--- src/rtl/dev_output_seg_pkg.sv ---
// Shared register map, CTRL field positions and reset constants for the
// memory-mapped seven-segment output device.
package dev_output_seg_pkg;

    typedef enum logic [1:0] {
        ADDR_DATA   = 2'b00,
        ADDR_CTRL   = 2'b01,
        ADDR_STATUS = 2'b10,
        ADDR_RSVD   = 2'b11
    } addr_e;

    localparam int CTRL_EN      = 0;
    localparam int CTRL_MASK_LO = 8;
    localparam int CTRL_DP_LO   = 16;

    localparam int STAT_IDX_LO  = 0;
    localparam int STAT_FRAME   = 3;

    localparam logic [31:0] CTRL_RST   = 32'h0000_FF01;
    // Only enable, digit mask and dp mask are stored; other CTRL bits read 0.
    localparam logic [31:0] CTRL_WMASK = 32'h00FF_FF01;

    localparam logic [7:0] SEG_OFF = 8'hFF;

endpackage

--- src/rtl/dev_output_seg_hex7seg.sv ---
// Combinational hex-to-seven-segment decoder, active-low {g,f,e,d,c,b,a}.
// Zero latency; no flow control.
module dev_output_seg_hex7seg (
    input  logic [3:0] nib_i,
    output logic [6:0] seg_o
);

    always_comb begin
        seg_o = 7'h7F;
        case (nib_i)
            4'h0: seg_o = 7'h40;
            4'h1: seg_o = 7'h79;
            4'h2: seg_o = 7'h24;
            4'h3: seg_o = 7'h30;
            4'h4: seg_o = 7'h19;
            4'h5: seg_o = 7'h12;
            4'h6: seg_o = 7'h02;
            4'h7: seg_o = 7'h78;
            4'h8: seg_o = 7'h00;
            4'h9: seg_o = 7'h10;
            4'hA: seg_o = 7'h08;
            4'hB: seg_o = 7'h03;
            4'hC: seg_o = 7'h46;
            4'hD: seg_o = 7'h21;
            4'hE: seg_o = 7'h06;
            4'hF: seg_o = 7'h0E;
            default: seg_o = 7'h7F;
        endcase
    end

endmodule

--- src/rtl/dev_output_seg.sv ---
// Memory-mapped 8-digit seven-segment output device with DATA/CTRL/STATUS regs.
// Display outputs registered (1 cycle after idx/DATA/CTRL); bus writes never stall.
module dev_output_seg
    import dev_output_seg_pkg::*;
#(
    parameter int SCAN_DIV = 50000,
    parameter int DIGITS   = 8
) (
    input  logic        clk,
    input  logic        reset,
    input  logic        we,
    input  logic [3:2]  add,
    input  logic [31:0] data_in,
    output logic [31:0] data_out,
    output logic [7:0]  seg_an,
    output logic [7:0]  seg_ca
);

    localparam int PSC_W = (SCAN_DIV > 1) ? $clog2(SCAN_DIV) : 1;
    localparam int IDX_W = $clog2(DIGITS);
    localparam logic [PSC_W-1:0] PSC_LAST = PSC_W'(SCAN_DIV - 1);
    localparam logic [IDX_W-1:0] IDX_LAST = IDX_W'(DIGITS - 1);

    logic [31:0]      data_q, data_d;
    logic [31:0]      ctrl_q, ctrl_d;
    logic             frame_q, frame_d;
    logic [PSC_W-1:0] psc_q, psc_d;
    logic [IDX_W-1:0] idx_q, idx_d;
    logic [7:0]       an_q, an_d;
    logic [7:0]       ca_q, ca_d;

    logic       en;
    logic [7:0] dig_mask;
    logic [7:0] dp_mask;
    logic       step;
    logic       w1c;
    logic [3:0] nib;
    logic [6:0] glyph;

    assign en       = ctrl_q[CTRL_EN];
    assign dig_mask = ctrl_q[CTRL_MASK_LO +: 8];
    assign dp_mask  = ctrl_q[CTRL_DP_LO +: 8];
    assign step     = en && (psc_q == PSC_LAST);
    assign w1c      = we && (add == ADDR_STATUS) && data_in[STAT_FRAME];
    assign nib      = data_q[4*idx_q +: 4];

    dev_output_seg_hex7seg u_hex (
        .nib_i (nib),
        .seg_o (glyph)
    );

    always_comb begin
        data_d  = data_q;
        ctrl_d  = ctrl_q;
        psc_d   = psc_q;
        idx_d   = idx_q;
        an_d    = SEG_OFF;
        ca_d    = SEG_OFF;

        if (we && add == ADDR_DATA) begin
            data_d = data_in;
        end
        if (we && add == ADDR_CTRL) begin
            ctrl_d = data_in & CTRL_WMASK;
        end

        // Disabled scan parks on digit 0 so re-enable gets a full first slot.
        if (!en) begin
            psc_d = '0;
            idx_d = '0;
        end else if (step) begin
            psc_d = '0;
            idx_d = idx_q + 1'b1;
        end else begin
            psc_d = psc_q + 1'b1;
        end

        // A frame wrap in the same cycle as a W1C clear leaves the flag set.
        frame_d = (step && idx_q == IDX_LAST) | (frame_q & ~w1c);

        if (en) begin
            if (dig_mask[idx_q]) begin
                an_d = ~(8'h01 << idx_q);
            end
            ca_d = {~dp_mask[idx_q], glyph};
        end
    end

    always_ff @(posedge clk) begin
        if (reset) begin
            data_q  <= '0;
            ctrl_q  <= CTRL_RST;
            frame_q <= 1'b0;
            psc_q   <= '0;
            idx_q   <= '0;
            an_q    <= SEG_OFF;
            ca_q    <= SEG_OFF;
        end else begin
            data_q  <= data_d;
            ctrl_q  <= ctrl_d;
            frame_q <= frame_d;
            psc_q   <= psc_d;
            idx_q   <= idx_d;
            an_q    <= an_d;
            ca_q    <= ca_d;
        end
    end

    always_comb begin
        data_out = '0;
        case (add)
            ADDR_DATA:   data_out = data_q;
            ADDR_CTRL:   data_out = ctrl_q;
            ADDR_STATUS: data_out = {28'b0, frame_q, idx_q};
            default:     data_out = '0;
        endcase
    end

    assign seg_an = an_q;
    assign seg_ca = ca_q;

endmodule

--- config.mk ---
export PLATFORM = ihp-sg13g2
export DESIGN_NAME = dev_output_seg
export DESIGN_NICKNAME = d
export VERILOG_FILES = /design/src/rtl/dev_output_seg_pkg.sv /design/src/rtl/dev_output_seg_hex7seg.sv /design/src/rtl/dev_output_seg.sv
export SDC_FILE = /design/constraint.sdc
export NUM_CORES = 1
export LEC_CHECK = 0
export ABC_AREA = 1
export BUFFER_PORTS_ARGS = -buffer_cell sg13g2_buf_2
export CAP_MARGIN = 40
export CORE_UTILIZATION = 30
export DETAILED_ROUTE_END_ITERATION = 10
export PLACE_DENSITY = 0.47
export SYNTH_ARGS = -nofsm -noshare
export SYNTH_HDL_FRONTEND = slang
export SYNTH_SLANG_ARGS = --single-unit
--- constraint.sdc ---
create_clock -name clk -period 1.84 [get_ports clk]
set_clock_uncertainty 0.1 [all_clocks]
set_input_delay 0.184 -clock clk [delete_from_list [all_inputs] [get_ports clk]]
set_output_delay 0.184 -clock clk [all_outputs]
set_load 0.02 [all_outputs]
* Yosys cells after proc, flatten, opt, wreduce, memory -nomap -nowiden
Memory sizes are Yosys's and may differ from the RTL's. A register that Yosys moved wholly into a read port is not among the register bits.
Index checks and enable logic that the tools add are counted.
** Operators by class
- Add/subtract/negate cells :: 2
- Multiply operators :: 0
- Div/mod/pow operators :: 0
- Magnitude comparators :: 1
- Equal/unequal tests :: 4
- Shifts and indexed selects :: 2
- Muxes and demuxes :: 5
- Bitwise operators :: 7
- Reductions and logical operators :: 10
** Operators by type and width (number)
- one-hot mux 32 bit (3 select lines) :: 1
- variable part select 32 x 6 -> 4 bit :: 1
- adder 16 x 1 -> 16 bit (second input constant) :: 1
- equality test 16 bit (second input constant) :: 1
- inverter 8 bit :: 1
- left shift 1 x 3 -> 8 bit (first input constant) :: 1
- binary-select mux 1 bit (select 3 bit) :: 2
- logical AND 1 bit :: 6
- OR reduction 3 bit :: 2
- less-than comparator 3 x 4 -> 1 bit (second input constant) :: 1
- inverter 1 bit :: 4
- adder 3 x 1 -> 3 bit (second input constant) :: 1
- equality test 3 bit (second input constant) :: 1
- equality test 2 x 1 -> 1 bit (second input constant) :: 1
- equality test 2 bit (second input constant) :: 1
- logical NOT 2 bit :: 1
- two-way mux 1 bit :: 2
- OR reduction 2 bit :: 1
- bitwise AND 1 bit :: 1
- bitwise OR 1 bit :: 1
** Word-level totals
- Register bits :: 85
- Bits in latches :: 0
- Bits in writable memories :: 0
- ROM bits :: 112
- Input bits :: 37
- Output and inout port bits :: 48
- Memories kept :: 1
** Memories
- (name not given) :: depth 16, width 7, rd ports 1, clocked after memory_dff 1, wr ports 0, line dev_output_seg_hex7seg.sv:10 : case (nib_i)

* Depth between registers and ports, before layout
Gate-level depths: netlist (run 1).
- Depth in word-level cells :: 6
- Gate-level depth with buffers :: 13
- Gate-level depth less buffers :: 12

* Modules after synthesis
Synthesis (run 1) repeated with hierarchy kept, for this count alone.
** Second synthesis, totals
- Cell total of the unflattened synthesis :: 513
- Area total of the unflattened synthesis :: 7687.3 µm²
** Modules (own cells, without submodules)
- dev_output_seg :: instances 1, cells an instance 475, area an instance 7337.1 µm², sequential area each 4164.0 µm²
- dev_output_seg_hex7seg :: instances 1, cells an instance 38, area an instance 350.2 µm², sequential area each 0.0 µm²

* Worst setup path before layout (run 1)
No wires, ideal clock.
- Kind :: register to register
- Start :: register psc_q[2]
- End :: register psc_q[15]
- Data arrival time :: 1.181 ns
- Data required time :: 1.621 ns
- Setup slack :: 0.440 ns
- Stages on the path, launching flop included :: 10
- Clock period less this slack :: 1.400 ns
- Cells stage by stage :: dfrbpq_1 inv_8 nor3_2 nand4_1 nor3_2 nand3_1 nor3_2 nand2_2 nand2b_2 nor2b_2
** On the way
- Longest elaborated chain between the ends :: 3
- Elaborated cells on any way between the ends :: 4
** RTL lines
- from (decl) :: line dev_output_seg.sv:27 : logic [PSC_W-1:0] psc_q, psc_d;
- from (signal assigned) :: line dev_output_seg.sv:102 : psc_q <= psc_d;
- branches (longest 3 deep; another with adder 16 x 1 -> 16 bit)
Parallel ways; which one is timed is not known.
A chain may end at the register's enable or synchronous reset.

* Worst setup path in the final report (run 1)
- Start :: register idx_q[0]
- End :: register ca_q[1], in the netlist seg_ca[1]
** On the way
- Longest elaborated chain between the ends :: 1
** RTL lines
- from (decl) :: line dev_output_seg.sv:28 : logic [IDX_W-1:0] idx_q, idx_d;
- from (signal assigned) :: line dev_output_seg.sv:103 : idx_q <= idx_d;
- variable part select 32 x 6 -> 4 bit :: line dev_output_seg.sv:45 : assign nib = data_q[4*idx_q +: 4];
- to (decl) :: line dev_output_seg.sv:30 : logic [7:0] ca_q, ca_d;
Every way passes these cells.

==> results of run 1 <==
-- cell usage after synthesis, types with 2 or more instances --
cell type  count
inv_1         76
a22oi_1       14
nor3_2         3
a21oi_1       69
a221oi_1       2
nand2_2        2
nor2b_1        5
nand2b_1       2
nand3_1       15
nor2_1        39
buf_2          6
nor3_1        15
dfrbpq_1      85
nand4_1        2
nand2_1       68
o21ai_1       75
and3_1         2
buf_1         23
nor2_2         3
-- worst max-delay path, cell delays in order, from the launching register on --
cell,delay [ps]
dfrbpq_1,250
nor2_2,120
buf_1,160
a221oi_1,280
a21oi_2,190
inv_1,120
nand2_1,90
a22oi_1,110
nand2_1,70
-- registers in the layout, indices dropped and copies added, names as in the netlist --
| register | count |
|---|---|
| frame_q | 1 |
| seg_an | 8 |
| psc_q | 16 |
| data_q | 32 |
| idx_q | 3 |
| ctrl_q | 17 |
| seg_ca | 8 |
-- logic make-up after synthesis --
logic type,after synthesis
buffers and inverters,106
flip-flops,85
other,1
AO/OA/AOI/OAI,162
AND/OR/NAND/NOR,160
-- per-stage QoR --
step	power, mW	setup WS, ps	utilization, %
after detailed placement	2.86	250	36.9
after global routing	4.97	5.08	42.2
after floorplan	2.74	440	-
after CTS	4.85	243	42.1
after global placement	2.86	295	36.9
final	4.80	227	42.2
-- path summary, 6_finish.rpt --
path                                  end
hold / removal    data_q[14]$_SDFFE_PP0P_
hold reg to reg       psc_q[0]$_SDFF_PP0_
setup / recovery     seg_ca[1]$_SDFF_PP1_
setup reg to reg     seg_ca[1]$_SDFF_PP1_
-- power by group --
group	total (mW)	switching (mW)	internal, mW
Clock	1.93	0.607	1.32
Combinational	0.312	0.185	0.127
Sequential	2.57	0.0308	2.54
Total	4.80	0.822	3.98
-- area by class of cell --
type	instances	share of cell area, %
sequential	85	40.0
multi-input combinational	322	27.1
timing repair buffer	157	15.1
clock buffer	17	7.19
tie	85	5.92
inverter	77	4.14
clock inverter	11	0.575
-- routing by layer --
metal	track usage, %	wire length [um]	vias up
Metal1	-	-	2152
Metal2	16.0	9410	1709
Metal3	10.4	7840	57
Metal4	0.139	543	0
Metal5	0	0	-
==> run metrics, run 1 <==
outcome complete, but fails checks; failing checks max-fanout violations; drt via density 5.20; Pleak 939 nW; cts hold-fix bufs 29; H-tree levels 4; CTS buffer count 17; Multi-input gate area 0.00283 sq mm; reg2reg start idx_q[0]$_SDFFE_PP0P_; final estimated routing congestion in global placement 0.504; setup TNS 0 ps; initial antenna violation count 0; Max clock buf depth 2; Synth-to-Final Area Change 36.2%; Core Footprint 0.0247 sq mm; fin area 0.0104 sq mm; Worst Hold Class input pin to flip-flop; Seq cells post-synth 85; Non-Filler Instances 754; critical path class flip-flop to flip-flop; fin. max-slew vios 0; Top-Level Pins 85; diode count 0; GRT overflow 0; Post-CTS Resized 0; Setup Viol. Count Final 0; DR pass1 iterations 4; placed cell count 696; syn avg cell area 14.9 sq um; crit start category flip-flop; final hold violation count 0; worst vdd ir 2.33 mV; ys flop type dfrbpq_1; Synth Instances 514; crit path time final 1610 ps; DRT antenna net count 0; largest cells by area after synthesis dfrbpq_1 54%, o21ai_1 8.9%, a21oi_1 8.2%; Post CTS Setup Buffer Count 0; worst hold margin 9.77 ps; Crit. Startpoint idx_q[0]$_SDFFE_PP0P_; Max Clk Rate 620 MHz; # Taps 0; XOR/XNOR Fraction of Synth Area 0%; Post-Syn Area 0.00765 sq mm; final WL 17,800 um; post-synthesis simple-gate area fraction 17.1%; Max-slew headroom 89.6%; Register Area 0.00416 sq mm; initial drt markers 173; insertion delay to the later sink of the worst-skew pair 300 ps; Area after DPL 0.00912 sq mm; synth warn 2; RSZ-0062 raised after global routing no; sequential share of the synthesized area 54.4%; Max-Cap Viols 0; worst min-delay path startpoint data_in[14]; Crit path arrival time 1690 ps; Least-Margin Pin Slew 261 ps; detailed-route DRC error count 0; Clock Root Buffer buf_8; via count 3,918; vias in the first global route 4,198; Initial Util 31.0%; Worst EP required 1910 ps; CTS clk-pin slew, worst paths 30 ps; hold path cells 3; clk sinks 85; All-Layer GR Usage 6.48%; CP Capture Type flip-flop; Final #Nets 782; DIE HEIGHT 195 um; R2R depth 8; first-pass GRT wire length 27,700 um; compound-cell area share of the yosys netlist 19.8%; wire per inst 23.6 um; IO buf count 84; pin count of the biggest net entering global routing 17; fraction of layout cells with a size suffix above 1 15.4%; DIE WIDTH 195 um; post-synth top area share 54.4%; most frequent cells in the layout 87 x inv_1, 86 x buf_2, 85 x dfrbpq_1, 85 x tiehi, 75 x o21ai_1; multiplexer area fraction after synthesis 0%; Distinct cells, synth 27; leading area contributor after synthesis dfrbpq_1; Final period util 87.6%; HPWL Detailed 14,200 um; TritonCTS clock tree done; CP Max Fanout 7; power per cell area 461 mW/mm^2; Fillers 1,593; commonest non-fill, non-tap cell in the layout inv_1; die area 0.0379 sq mm; largest family of logic cells by synthesized area compound AO/OA/AOI/OAI gates; Rows 41; max-fanout violation count 1; r2r setup slk 230 ps
(Power assumes the default switching activity.)
==> run 2, diff against run 1 <==
--- a/config.mk
+++ b/config.mk
@@ -10,7 +10,6 @@
 export CAP_MARGIN = 40
 export CORE_UTILIZATION = 30
 export DETAILED_ROUTE_END_ITERATION = 10
-export PLACE_DENSITY = 0.47
 export SYNTH_ARGS = -nofsm -noshare
 export SYNTH_HDL_FRONTEND = slang
 export SYNTH_SLANG_ARGS = --single-unit
==> run metrics, run 2 (synthesis results as in run 1) <==
outcome complete, but fails checks; failing checks max-fanout violations; Metal2 wire length 8890 um (-5.5%); detailed-route DRC error count 0 (unchanged); r2r endpoint seg_ca[3]$_SDFF_PP1_; Core Footprint 0.0247 sq mm (unchanged); worst vdd ir 12.9 mV (+450%); via count 3,985 (+1.7%); Max clock buf depth 2 (unchanged); Sequential Power Share 53.5% (about the same); Max-slew headroom 90.1% (+0.52 points); Overall Power 4.80 mW (about the same); H-tree levels 4 (unchanged); insertion delay to the later sink of the worst-skew pair 300 ps (about the same); GRT overflow 0 (unchanged); All-Layer GR Usage 6.28% (-0.20 points); power share of the clock group 39.9% (-0.2 points); net switching fraction of the power 17.0% (-0.10 points); Final period util 89.4% (+1.8 points); Max Clk Rate 608 MHz (-2.0%); Post-CTS Resized 0 (unchanged); TritonCTS clock tree done; most frequent cells in the layout 87 x inv_1, 86 x buf_2, 85 x dfrbpq_1, 85 x tiehi, 75 x o21ai_1; Rows 41 (unchanged); Pleak 944 nW (+0.51%); worst setup margin 195 ps (-32.3 ps); critical path class flip-flop to flip-flop; fraction of layout cells with a size suffix above 1 15.2% (-0.15 points); Final #Nets 783 (+0.13%); Final Util 42.3% (+0.073 points); Clock Root Buffer buf_8; clk sinks 85 (unchanged); RSZ-0062 raised after global routing no; drt via density 5.28 (+1.6%); diode count 0 (unchanged); wire per inst 22.9 um (-2.9%); Least-Margin Pin Slew 247 ps (-13.1 ps); DRT antenna net count 0 (unchanged); power share of the combinational group 6.6% (about the same); R2R depth 10 (+2); Post CTS Setup Buffer Count 0 (unchanged); Max-Cap Viols 0 (unchanged); Worst Hold Class input pin to flip-flop; CTS clk-pin slew, worst paths 30 ps (about the same); CP Max Fanout 8 (+1); commonest non-fill, non-tap cell in the layout inv_1; DR pass1 iterations 4 (unchanged); Worst EP required 1910 ps (about the same); CTS buffer count 17 (unchanged); r2r setup slk 200 ps (-30 ps); WHS Endpoint ctrl_q[22]$_SDFFE_PP0P_; vias in the first global route 4,109 (-2.1%); Metal3 Wirelength 7630 um (-2.8%); final hold violation count 0 (unchanged); Top Registers data_q: 32 flops, ctrl_q: 17 flops, psc_q: 16 flops; Initial Util 31.0% (unchanged); worst hold margin 20.6 ps (+10.8 ps); pre-CTS WS 229 ps (-21.2 ps); # Taps 0 (unchanged); CP Capture Type flip-flop; DIE WIDTH 195 um (unchanged); reg2reg start idx_q[0]$_SDFFE_PP0P_; worst min-delay path startpoint data_in[22]; initial antenna violation count 0 (unchanged); max-fanout violation count 1 (unchanged); setup TNS 0 ps (unchanged); first-pass GRT wire length 27,000 um (-2.5%); fin. max-slew vios 0 (unchanged); crit path time final 1640 ps (+32.3 ps); pin count of the biggest net entering global routing 17 (unchanged); Synth-to-Final Area Change 36.5%; die area 0.0379 sq mm (unchanged); DIE HEIGHT 195 um (unchanged); initial drt markers 188 (+8.7%); WL Metal4 789 um (+45%); Top-Level Pins 85 (unchanged); final WL 17,300 um (-2.7%); final estimated routing congestion in global placement 0.545 (+8.2%); Setup Viol. Count Final 0 (unchanged); Crit path arrival time 1720 ps (+30 ps); internal power 3.98 mW (about the same); Fillers 1,551 (-2.6%); largest reg by FF count data_q; max FFs per register 32 (unchanged); HPWL Detailed 13,800 um (-3.1%); power per cell area 460 mW/mm^2 (-0.27%); IO buf count 84 (unchanged); P_sw 817 uW (-0.69%); crit start category flip-flop; hold path cells 3 (unchanged)
## run 2: changes by cell type in the layout (fill, tap and decap cells not counted)
cell | before | now
buf_4 | 1 | 0
dlygate4sd3_1 | 30 | 32
## run 2: what timing repair did
action,CTS,global route
hold buffers,32,0
hold endpoints to repair,40,0
endpoints found under the setup margin,0,0
## run 2: how the worst max path moves through the flow
| stage | slack, ps | depth (start not counted) | to | startpoint |
|---|---|---|---|---|
| after CTS | 220 | 10 | seg_ca[6]$_SDFF_PP1_ | idx_q[0]$_SDFFE_PP0P_ |
| after floorplan | 440 | 9 | psc_q[15]$_SDFF_PP0_ | psc_q[2]$_SDFF_PP0_ |
| final | 200 | 10 | seg_ca[3]$_SDFF_PP1_ | idx_q[0]$_SDFFE_PP0P_ |
| after global placement | 280 | 9 | seg_ca[2]$_SDFF_PP1_ | idx_q[0]$_SDFFE_PP0P_ |
| after global routing | 30 | 10 | seg_ca[6]$_SDFF_PP1_ | idx_q[0]$_SDFFE_PP0P_ |
| after detailed placement | 230 | 10 | seg_ca[3]$_SDFF_PP1_ | idx_q[0]$_SDFFE_PP0P_ |
## run 2: worst max-delay path, cell delays in order (launching register included)
cell	delay [ps]
dfrbpq_1	230
nor2_2	170
buf_1	210
a21oi_1	110
a21oi_1	170
inv_1	160
nor2_1	120
nand2_1	90
a21oi_1	90
a21oi_1	50
nand2_1	40
## run 2: layer usage
layer / GRT usage (%) / part of all wire, % / up-vias
Metal1: - / - / 2151
Metal2: 15.5 / 51 / 1751
Metal3: 10.1 / 44 / 83
Metal4: 0.0927 / 4.6 / 0
Metal5: 0 / 0 / -
## run 2: power groups by stage
stage | Sequential [mW] | Combinational, mW | Clock (mW)
2_1_floorplan | 2.58 | 0.151 | 0
3_3_place_gp | 2.59 | 0.269 | 0
3_5_place_dp | 2.59 | 0.271 | 0
4_1_cts | 2.57 | 0.314 | 1.96
5_1_grt | 2.57 | 0.354 | 2.03
6_report | 2.57 | 0.315 | 1.92
## run 2: cell type report
class	instances	area [sq um]	share of cell area (%)
Inverter	77	432	4.14
Multi-Input combinational cell	322	2830	27.1
Clock buffer	17	749	7.18
Tie cell	85	617	5.91
Sequential cell	85	4160	39.9
Timing Repair Buffer	158	1590	15.3
Clock inverter	11	59.9	0.574
## run 2: through the flow
stage / instances / cell area [sq um]
2_1_floorplan: 598 / 8260
3_3_place_gp: 695 / 9110
3_5_place_dp: 695 / 9110
4_1_cts: 755 / 10400
5_1_grt: 755 / 10400
6_report: 755 / 10400
==> run 3, diff against run 2 <==
--- a/config.mk
+++ b/config.mk
@@ -5,11 +5,11 @@
 export SDC_FILE = /design/constraint.sdc
 export NUM_CORES = 1
 export LEC_CHECK = 0
-export ABC_AREA = 1
 export BUFFER_PORTS_ARGS = -buffer_cell sg13g2_buf_2
 export CAP_MARGIN = 40
 export CORE_UTILIZATION = 30
 export DETAILED_ROUTE_END_ITERATION = 10
+export PLACE_DENSITY_LB_ADDON = 0.12
 export SYNTH_ARGS = -nofsm -noshare
 export SYNTH_HDL_FRONTEND = slang
 export SYNTH_SLANG_ARGS = --single-unit
==> run metrics, run 3 <==
max-fanout violation count 1 (unchanged); leading area contributor after synthesis dfrbpq_1; CTS clk-pin slew, worst paths 30 ps (about the same); Rows 43 (+4.9%); Core Footprint 0.0268 sq mm (+8.7%); critical path class flip-flop to flip-flop; Max-Cap Viols 0 (unchanged); wire per inst 24.8 um (+8.4%); Sequential Power Share 53.4% (about the same); Worst EP required 1920 ps (about the same); power share of the clock group 40.5% (+0.6 points); synth warn 2 (unchanged); Setup Viol. Count Final 0 (unchanged); first-pass GRT wire length 28,600 um (+5.8%); post-synth top area share 50.7% (-3.8 points); detailed-route DRC error count 0 (unchanged); Clock Root Buffer buf_8; crit start category flip-flop; internal power 3.96 mW (-0.63%); P_sw 786 uW (-3.8%); H-tree levels 4 (unchanged); sequential share of the synthesized area 50.7% (-3.8 points); crit path time final 1560 ps (-89.5 ps); outcome complete, but fails checks; power share of the combinational group 6.1% (-0.5 points); R2R depth 7 (-3); fin. max-slew vios 0 (unchanged); capture point of the worst path seg_ca[5]$_SDFF_PP1_; Largest stage delay, worst path 220 ps (about the same); TritonCTS clock tree done; setup TNS 0 ps (unchanged); initial antenna violation count 0 (unchanged); Final #Nets 767 (-2.0%); drt via density 5.35 (+1.4%); CTS buffer count 17 (unchanged); net switching fraction of the power 16.6% (-0.45 points); most frequent CP cell a21o_1; Post-Syn Area 0.00822 sq mm (+7.4%); r2r setup slk 280 ps (+90 ps); IO buf count 84 (unchanged); post-synthesis simple-gate area fraction 23.4% (+6.2 points); largest family of logic cells by synthesized area simple AND/OR/NAND/NOR gates; insertion delay to the later sink of the worst-skew pair 300 ps (about the same); CP cell instances buf_1 > mux2_1 > o21ai_1 > a21oi_2 > a221oi_1 > a21o_1 > a21o_1; Pleak 1040 nW (+10%); DIE HEIGHT 201 um (+3.0%); GRT overflow 0 (unchanged); slowest CP cell a221oi_1; Crit path arrival time 1630 ps (-90 ps); final WL 18,400 um (+6.1%); r2r endpoint seg_ca[5]$_SDFF_PP1_; Post CTS Setup Buffer Count 0 (unchanged); Worst Hold Class input pin to flip-flop; largest cells by area after synthesis dfrbpq_1 51%, nand2_1 11%, a21oi_1 7.7%; via count 3,957 (-0.70%); Max-slew headroom 75.2% (-15 points); RSZ-0062 raised after global routing no; max FFs per register 32 (unchanged); reg2reg start idx_q[1]$_SDFFE_PP0P_; compound-cell area share of the yosys netlist 11.6% (-8.2 points); # Taps 0 (unchanged); Least-Margin Pin Slew 623 ps (+375 ps); Synth Instances 506 (-1.6%); DR pass1 iterations 4 (unchanged); diode count 0 (unchanged); CP Capture Type flip-flop; largest reg by FF count data_q; Max Clk Rate 643 MHz (+5.8%); initial drt markers 170 (-9.6%); fraction of layout cells with a size suffix above 1 15.3% (+0.059 points); final hold violation count 0 (unchanged); Seq cells post-synth 85 (unchanged); CP Max Fanout 8 (unchanged); DRT antenna net count 0 (unchanged); die area 0.0402 sq mm (+6.1%); Crit. Startpoint idx_q[1]$_SDFFE_PP0P_; final estimated routing congestion in global placement 0.523 (-4.2%); Synth-to-Final Area Change 32.8%; syn avg cell area 16.2 sq um (+9.1%); vias in the first global route 4,209 (+2.4%); failing checks max-fanout violations; Final period util 84.5% (-4.9 points); All-Layer GR Usage 6.44% (+0.16 points); Top-Level Pins 85 (unchanged); Overall Power 4.74 mW (-1.2%); power per cell area 435 mW/mm^2 (-5.5%); Max clock buf depth 2 (unchanged); multiplexer area fraction after synthesis 6.98% (+7.0 points); DIE WIDTH 201 um (+3.0%); most frequent cells in the layout 125 x nand2_1, 86 x buf_2, 85 x dfrbpq_1, 85 x tiehi, 70 x a21oi_1; pin count of the biggest net entering global routing 17 (unchanged); Initial Util 30.6% (-0.35 points); commonest non-fill, non-tap cell in the layout nand2_1; worst vdd ir 9.40 mV (-27%); top post-synthesis cells by count 125 x nand2_1, 85 x dfrbpq_1, 70 x a21oi_1, 29 x nor2_1, 27 x buf_1; Top Registers data_q: 32 flops, ctrl_q: 17 flops, psc_q: 16 flops; clk sinks 85 (unchanged); Distinct cells, synth 33 (+22%); XOR/XNOR Fraction of Synth Area 2.83% (+2.8 points); dominant cell by count in the synthesized netlist nand2_1; HPWL Detailed 14,800 um (+7.2%); ys flop type dfrbpq_1
-- run 3: kinds of logic after synthesis --
logic type | after synthesis
multiplexers | 25
AO/OA/AOI/OAI | 99
buffers and inverters | 44
flip-flops | 85
XOR/XNOR | 16
other | 1
AND/OR/NAND/NOR | 236
-- run 3: area by class of cell --
cell class / instances / area [sq um]
tie cells: 85 / 617
clock inverters: 11 / 59.9
repair buffers: 158 / 1610
flip-flops and latches: 85 / 4160
fillers: 1723 / 15900
multi-input cells: 376 / 3680
inverters: 7 / 38.1
clock buffers: 17 / 749
-- run 3: layer usage --
metal / part of all wire, % / global-route usage, % / wire (um)
Metal2: 54 / 16.3 / 9900
Metal3: 43 / 10.1 / 7920
Metal4: 2.9 / 0.0666 / 531
Metal5: 0.065 / 0 / 12
-- run 3: worst min-delay path by stage --
stage                         endpoint              startpoint  slack, ps  cells after the start
2_1_floorplan     seg_an[0]$_SDFF_PP1_  ctrl_q[8]$_SDFFE_PP1P_        160                      1
3_3_place_gp      seg_an[1]$_SDFF_PP1_  ctrl_q[9]$_SDFFE_PP1P_        180                      1
3_5_place_dp      seg_an[1]$_SDFF_PP1_  ctrl_q[9]$_SDFFE_PP1P_        180                      1
4_1_cts        ctrl_q[11]$_SDFFE_PP1P_             data_in[11]         60                      3
5_1_grt        ctrl_q[11]$_SDFFE_PP1P_             data_in[11]         60                      3
6_report       ctrl_q[11]$_SDFFE_PP1P_             data_in[11]         70                      3
-- run 3: what timing repair did --
item,in CTS,in global routing
hold endpoints to repair,40,0
hold buffers,33,0
gates resized for setup,0,0
-- run 3: worst max-delay path: cells and delay by family, from the launching register on --
family                 cells  cell delay, ps
flip-flops                 1             210
buffers and inverters      1             200
multiplexers               1             210
AO/OA/AOI/OAI              5             710
-- run 3: power by group through the flow --
stage | Combinational (mW) | Sequential, mW | Clock, mW
CTS | 0.290 | 2.54 | 1.97
detailed placement | 0.246 | 2.56 | 0
finish | 0.289 | 2.53 | 1.92
global placement | 0.246 | 2.56 | 0
global route | 0.320 | 2.54 | 2.06
floorplan | 0.142 | 2.55 | 0
-- run 3: stage by stage --
stage / hold slack (ps) / instances / cell area, sq um / setup WS (ps) / util, %
finish: 69.6 / 739 / 10900 / 285 / 40.7
global route: 62.0 / 739 / 10900 / 100 / 40.7
CTS: 59.8 / 739 / 10900 / 280 / 40.7
detailed placement: 182 / 678 / 9570 / 286 / 35.6
global placement: 184 / 678 / 9570 / 328 / 35.6
floorplan: 158 / 590 / 8830 / 515 / -
